File: config.mk
export PLATFORM = ihp-sg13g2
export DESIGN_NAME = pc_sequencer
export DESIGN_NICKNAME = d
export VERILOG_FILES = /design/src/rtl/pc_sequencer.sv
export SDC_FILE = /design/constraint.sdc
export NUM_CORES = 1
export LEC_CHECK = 0
export BUFFER_PORTS_ARGS = -buffer_cell sg13g2_buf_2
export CAP_MARGIN = 25
export CORE_UTILIZATION = 50
export DETAILED_ROUTE_END_ITERATION = 12
export PLACE_DENSITY_LB_ADDON = 0.05
export REMOVE_ABC_BUFFERS = 1
export SLEW_MARGIN = 40
export SYNTH_ARGS = -nofsm -noshare
export SYNTH_HDL_FRONTEND = slang
export SYNTH_SLANG_ARGS = --single-unit
File: constraint.sdc
create_clock -name clk -period 12.8 [get_ports clk]
set_clock_uncertainty 0.2 [all_clocks]
set_input_delay 3.84 -clock clk [delete_from_list [all_inputs] [get_ports clk]]
set_output_delay 3.84 -clock clk [all_outputs]
set_load 0.05 [all_outputs]
File: src/rtl/pc_sequencer.sv
// Program-counter sequencer for the single-cycle MIPS core: fetch handshake, next-PC select, EPC/CAUSE/EXL.
// Optional build macro PC_SEQ_INT_EN enables external interrupt entry (int_req) when EXL is clear.
//   state | meaning
//   BOOT  | first cycle after reset, steer PC to RESET_VECTOR
//   FETCH | request instruction at cur_pc, hold PC until imem_ready
//   EXEC  | decode inputs valid, select next PC or take exception
module pc_sequencer #(
    parameter logic [31:0] RESET_VECTOR  = 32'h0000_3000,
    parameter logic [31:0] EXC_VECTOR    = 32'h0000_4180,
    parameter int unsigned FETCH_TIMEOUT = 15
) (
    input  logic        clk,
    input  logic        rst,
    input  logic [31:0] cur_pc,
    input  logic        imem_ready,
    output logic        fetch_req,
    input  logic        stall,
    input  logic        branch,
    input  logic        branch_taken,
    input  logic [15:0] imm16,
    input  logic        jump,
    input  logic [25:0] jaddr,
    input  logic        jr,
    input  logic [31:0] jr_target,
    input  logic        eret,
    input  logic        exc_req,
    input  logic [4:0]  exc_code,
    input  logic        int_req,
    output logic [31:0] new_pc,
    output logic        instr_valid,
    output logic [31:0] epc,
    output logic [4:0]  cause,
    output logic        exl
);

    typedef enum logic [1:0] {ST_BOOT, ST_FETCH, ST_EXEC} state_e;

    localparam logic [7:0] TO_LIM = 8'(FETCH_TIMEOUT);
    localparam logic [4:0] EXC_ADDR_ERR  = 5'd4;
    localparam logic [4:0] EXC_BUS_ERR   = 5'd6;

    state_e      state_q, state_d;
    logic [7:0]  cnt_q, cnt_d;
    logic [31:0] epc_q, epc_d;
    logic [4:0]  cause_q, cause_d;
    logic        exl_q, exl_d;

    logic [31:0] new_pc_c;
    logic [31:0] pc4;
    logic [31:0] br_off;
    logic [31:0] tgt;
    logic [7:0]  cnt_inc;
    logic        int_take;

`ifdef PC_SEQ_INT_EN
    assign int_take = int_req & ~exl_q;
`else
    logic unused_int_req;
    assign unused_int_req = int_req;
    assign int_take       = 1'b0;
`endif

    assign pc4     = cur_pc + 32'd4;
    assign br_off  = {{14{imm16[15]}}, imm16, 2'b00};
    assign cnt_inc = cnt_q + 8'd1;

    always_comb begin
        state_d  = state_q;
        cnt_d    = cnt_q;
        epc_d    = epc_q;
        cause_d  = cause_q;
        exl_d    = exl_q;
        new_pc_c = cur_pc;
        tgt      = pc4;
        case (state_q)
            ST_BOOT: begin
                new_pc_c = RESET_VECTOR;
                cnt_d    = 8'd0;
                state_d  = ST_FETCH;
            end
            ST_FETCH: begin
                if (imem_ready) begin
                    cnt_d   = 8'd0;
                    state_d = ST_EXEC;
                end else if (cnt_inc == TO_LIM) begin
                    cnt_d    = 8'd0;
                    epc_d    = cur_pc;
                    cause_d  = EXC_BUS_ERR;
                    exl_d    = 1'b1;
                    new_pc_c = EXC_VECTOR;
                end else begin
                    cnt_d = cnt_inc;
                end
            end
            ST_EXEC: begin
                state_d = ST_FETCH;
                if (exc_req) begin
                    epc_d    = cur_pc;
                    cause_d  = exc_code;
                    exl_d    = 1'b1;
                    new_pc_c = EXC_VECTOR;
                end else if (int_take) begin
                    epc_d    = pc4;
                    cause_d  = 5'd0;
                    exl_d    = 1'b1;
                    new_pc_c = EXC_VECTOR;
                end else if (stall) begin
                    state_d  = ST_EXEC;
                    new_pc_c = cur_pc;
                end else begin
                    if (eret)                   tgt = epc_q;
                    else if (jr)                tgt = jr_target;
                    else if (jump)              tgt = {pc4[31:28], jaddr, 2'b00};
                    else if (branch && branch_taken) tgt = pc4 + br_off;
                    else                        tgt = pc4;
                    // A misaligned control-flow target becomes an address-error exception
                    if (tgt[1:0] != 2'b00) begin
                        epc_d    = cur_pc;
                        cause_d  = EXC_ADDR_ERR;
                        exl_d    = 1'b1;
                        new_pc_c = EXC_VECTOR;
                    end else begin
                        new_pc_c = tgt;
                        if (eret) exl_d = 1'b0;
                    end
                end
            end
            default: begin
                state_d  = ST_BOOT;
                new_pc_c = RESET_VECTOR;
            end
        endcase
    end

    always_ff @(posedge clk) begin
        if (rst) begin
            state_q <= ST_BOOT;
            cnt_q   <= 8'd0;
            epc_q   <= 32'd0;
            cause_q <= 5'd0;
            exl_q   <= 1'b0;
        end else begin
            state_q <= state_d;
            cnt_q   <= cnt_d;
            epc_q   <= epc_d;
            cause_q <= cause_d;
            exl_q   <= exl_d;
        end
    end

    // Reset overrides the combinational path so the PC register loads the boot vector during rst.
    assign new_pc      = rst ? RESET_VECTOR : new_pc_c;
    assign fetch_req   = ~rst & (state_q == ST_FETCH);
    assign instr_valid = ~rst & (state_q == ST_EXEC);
    assign epc         = epc_q;
    assign cause       = cause_q;
    assign exl         = exl_q;

endmodule

==> flow_metrics.py <==
metrics = {
    "place": {
        "placed_area_um2": 14200,
        "port_buffers": 192,
        "gp_congestion": 0.576,
        "hpwlAfterDp_um": 31400,
    },
    "floorplan": {
        "start_util": 0.514,
        "core_um2": 24500,
        "row_count": 41,
        "die_y_um": 194,
        "die_w_um": 194,
        "taps": 0,
        "num_io_pins": 194,
        "die_area_um2": 37600,
    },
    "synthesis": {
        "ys.flop_type": "dfrbpq_1",
        "ys_top_cells_by_area": "dfrbpq_1, nand2_1, a21oi_1",
        "synth-seq-area-share": 0.186,
        "yosys.cell_count.top_type": "nand2_1",
        "yosys-top-cells-count": "nand2_1, a21oi_1, o21ai_1",
        "syn_avg_cell_area_um2": 11.4,
        "synth_cell_types": 38,
        "synth_seq_cells": 48,
        "yosys.area.top_type": "dfrbpq_1",
        "yosys_warnings": 1,
        "synth_top_cell_area_share": 0.186,
        "syn_area_um2": 12600,
        "syn_inst": 1112,
    },
    "critical_path": {
        "critPathLaunchType": "input pin",
        "r2r_slack_ps": 10640,
        "max_stage_delay_ps": 410,
        "cp_slowest_cell": "a221oi_1",
        "worstSetupPathType": "input pin to output pin",
        "reg2reg_to": "epc[2]",
        "critPathArrivalTime_ps": 6870,
        "worstPathCellList": "buf_2, buf_1, nand3_1, nor4_1, xor2_1, and2_1, a221oi_1, a221oi_1, nor2b_1, o21ai_1, a21oi_1, mux2_1, a21oi_1, buf_2",
        "endpoint_kind": "output pin",
        "path_buf_inv": 3,
        "rr_startpoint": "cnt_q[6]",
        "required_ps": 8760,
        "crit_family": "simple AND/OR/NAND/NOR gates",
        "reg2reg_depth": 9,
        "cp_max_fo": 8,
    },
    "routing": {
        "drtIter0Drc": 780,
        "drc": 0,
        "viasPerCell": 6.51,
        "vias": 8610,
        "wl_per_cell_um": 28.6,
        "drtPass1Iterations": 5,
        "ant_nets": 0,
        "drt_wl_total_um": 37800,
    },
    "grt": {
        "grt_max_degree": 9,
        "grtUsageTotal": 0.131,
        "grt_pass1_vias": 8430,
        "grt-ovfl-total": 0,
        "antenna_found_initial": 0,
        "grt_pass1_wl_um": 56800,
    },
    "timing": {
        "timing.final.crit_share": 0.852,
        "setup_tns_ps": 0,
        "tightest_slew_ps": 531,
        "rsz0062_at_grt": "no",
        "finalSetupViolCount": 0,
        "max_freq_ghz": 0.0917,
        "slew_headroom": 0.788,
        "hold_violations": 0,
        "final.min_clock_period_ps": 10910,
        "slew_viol_final": 0,
        "drv_fanout": 0,
    },
    "pwr": {
        "peakVddDrop_mv": 0.852,
        "cellPowerDensity_nw_per_um2": 32.1,
        "total_leakage_power_nw": 679,
    },
    "cells_and_area": {
        "layout.nets": 1446,
        "drive_above_1_share": 0.163,
        "nFillCells": 1497,
        "num_antenna_cells": 0,
        "syn2layout_area_growth_pct": 14.1,
        "fin_area_um2": 14400,
        "fin_util": 0.587,
    },
    "cts": {
        "cts_tree": "built",
        "clk_pin_slew_ps": 30,
        "clock_latency_ps": 180,
        "cts_root_buffer": "buf_8",
        "cts_buffer_depth": 2,
        "h-tree-depth": 3,
        "cts_hold_buf": 0,
        "postCtsSetupBuffers": 0,
        "numCtsBuffers": 9,
        "clock-sinks": 48,
        "cts_resized": 0,
    },
    "hold_path": {
        "hold_end": "epc[31]",
        "hp-class": "flop to flop",
        "hold_start": "epc[31]",
        "hold_depth": 2,
    },
    "outcome": {
        "status": "complete, no violations",
    },
    "flow_run": {
        "drv_cap": 0,
    },
}
## cell usage in the layout (no fill, tap or decap), types with 25 or more instances in the layout
cell / count
a21o_1: 25
a21oi_1: 109
a221oi_1: 28
a22oi_1: 37
and2_1: 37
buf_1: 81
buf_2: 192
dfrbpq_1: 48
inv_1: 46
nand2_1: 147
nand2b_1: 32
nand3_1: 44
nand4_1: 33
nor2_1: 86
nor3_1: 39
o21ai_1: 97
tiehi: 48
xnor2_1: 35
## how the worst max path moves through the flow
stage                    from    endpoint  slack, ps  depth (start not counted)
floorplan           cur_pc[4]  new_pc[31]       2690                         10
global placement    cur_pc[3]  new_pc[31]       1980                         14
detailed placement  cur_pc[3]  new_pc[27]       1960                         14
CTS                 cur_pc[3]  new_pc[27]       1940                         14
global route        cur_pc[3]  new_pc[27]       1610                         14
finish              cur_pc[3]  new_pc[27]       1890                         14
## metal layers
layer,wire length [um],track usage,vias up
Metal1,-,-,4294
Metal2,18200,0.317,3931
Metal5,80,0,-
Metal3,17200,0.216,375
Metal4,2390,0.00261,10
## worst min-delay path: stages (launching register included)
cell	delay [ps]
dfrbpq_1	180
nand2_1	40
a21oi_1	60
## where the power goes
group          internal (mW)  switching, mW
combinational         0.0515         0.0995
sequential             0.213        0.00413
clock                 0.0518         0.0413
## state kept, by name (all words and copies together), names as in the netlist
register,count
exl,1
cnt_q,8
epc,32
state_q,2
cause,5
## stage by stage
stage / power [mW] / setup slack, ps / hold WS (ps) / std cells
6_report: 0.462 / 1890 / 112 / 1322
5_1_grt: 0.482 / 1610 / 134 / 1322
4_1_cts: 0.461 / 1940 / 113 / 1322
3_5_place_dp: 0.368 / 1960 / 104 / 1313
3_3_place_gp: 0.367 / 1980 / 94.3 / 1313
2_1_floorplan: 0.305 / 2690 / 80.4 / 1040
## kinds of logic after synthesis
family                 Yosys count  share of synthesized area
buffers and inverters          167                      0.108
other                            1                   0.000575
AND/OR/NAND/NOR                532                      0.383
XOR/XNOR                        48                     0.0552
flip-flops                      48                      0.186
multiplexers                    18                     0.0275
AO/OA/AOI/OAI                  298                      0.240
## area by class of cell
class | instances | area, um2 | area share
Clock buffer | 9 | 212 | 0.0147
Inverter | 48 | 265 | 0.0184
Multi-Input combinational cell | 896 | 8900 | 0.618
Sequential cell | 48 | 2350 | 0.163
Tie cell | 48 | 348 | 0.0242
Timing Repair Buffer | 273 | 2330 | 0.162
Note: power is estimated with default switching activity, not from simulation.
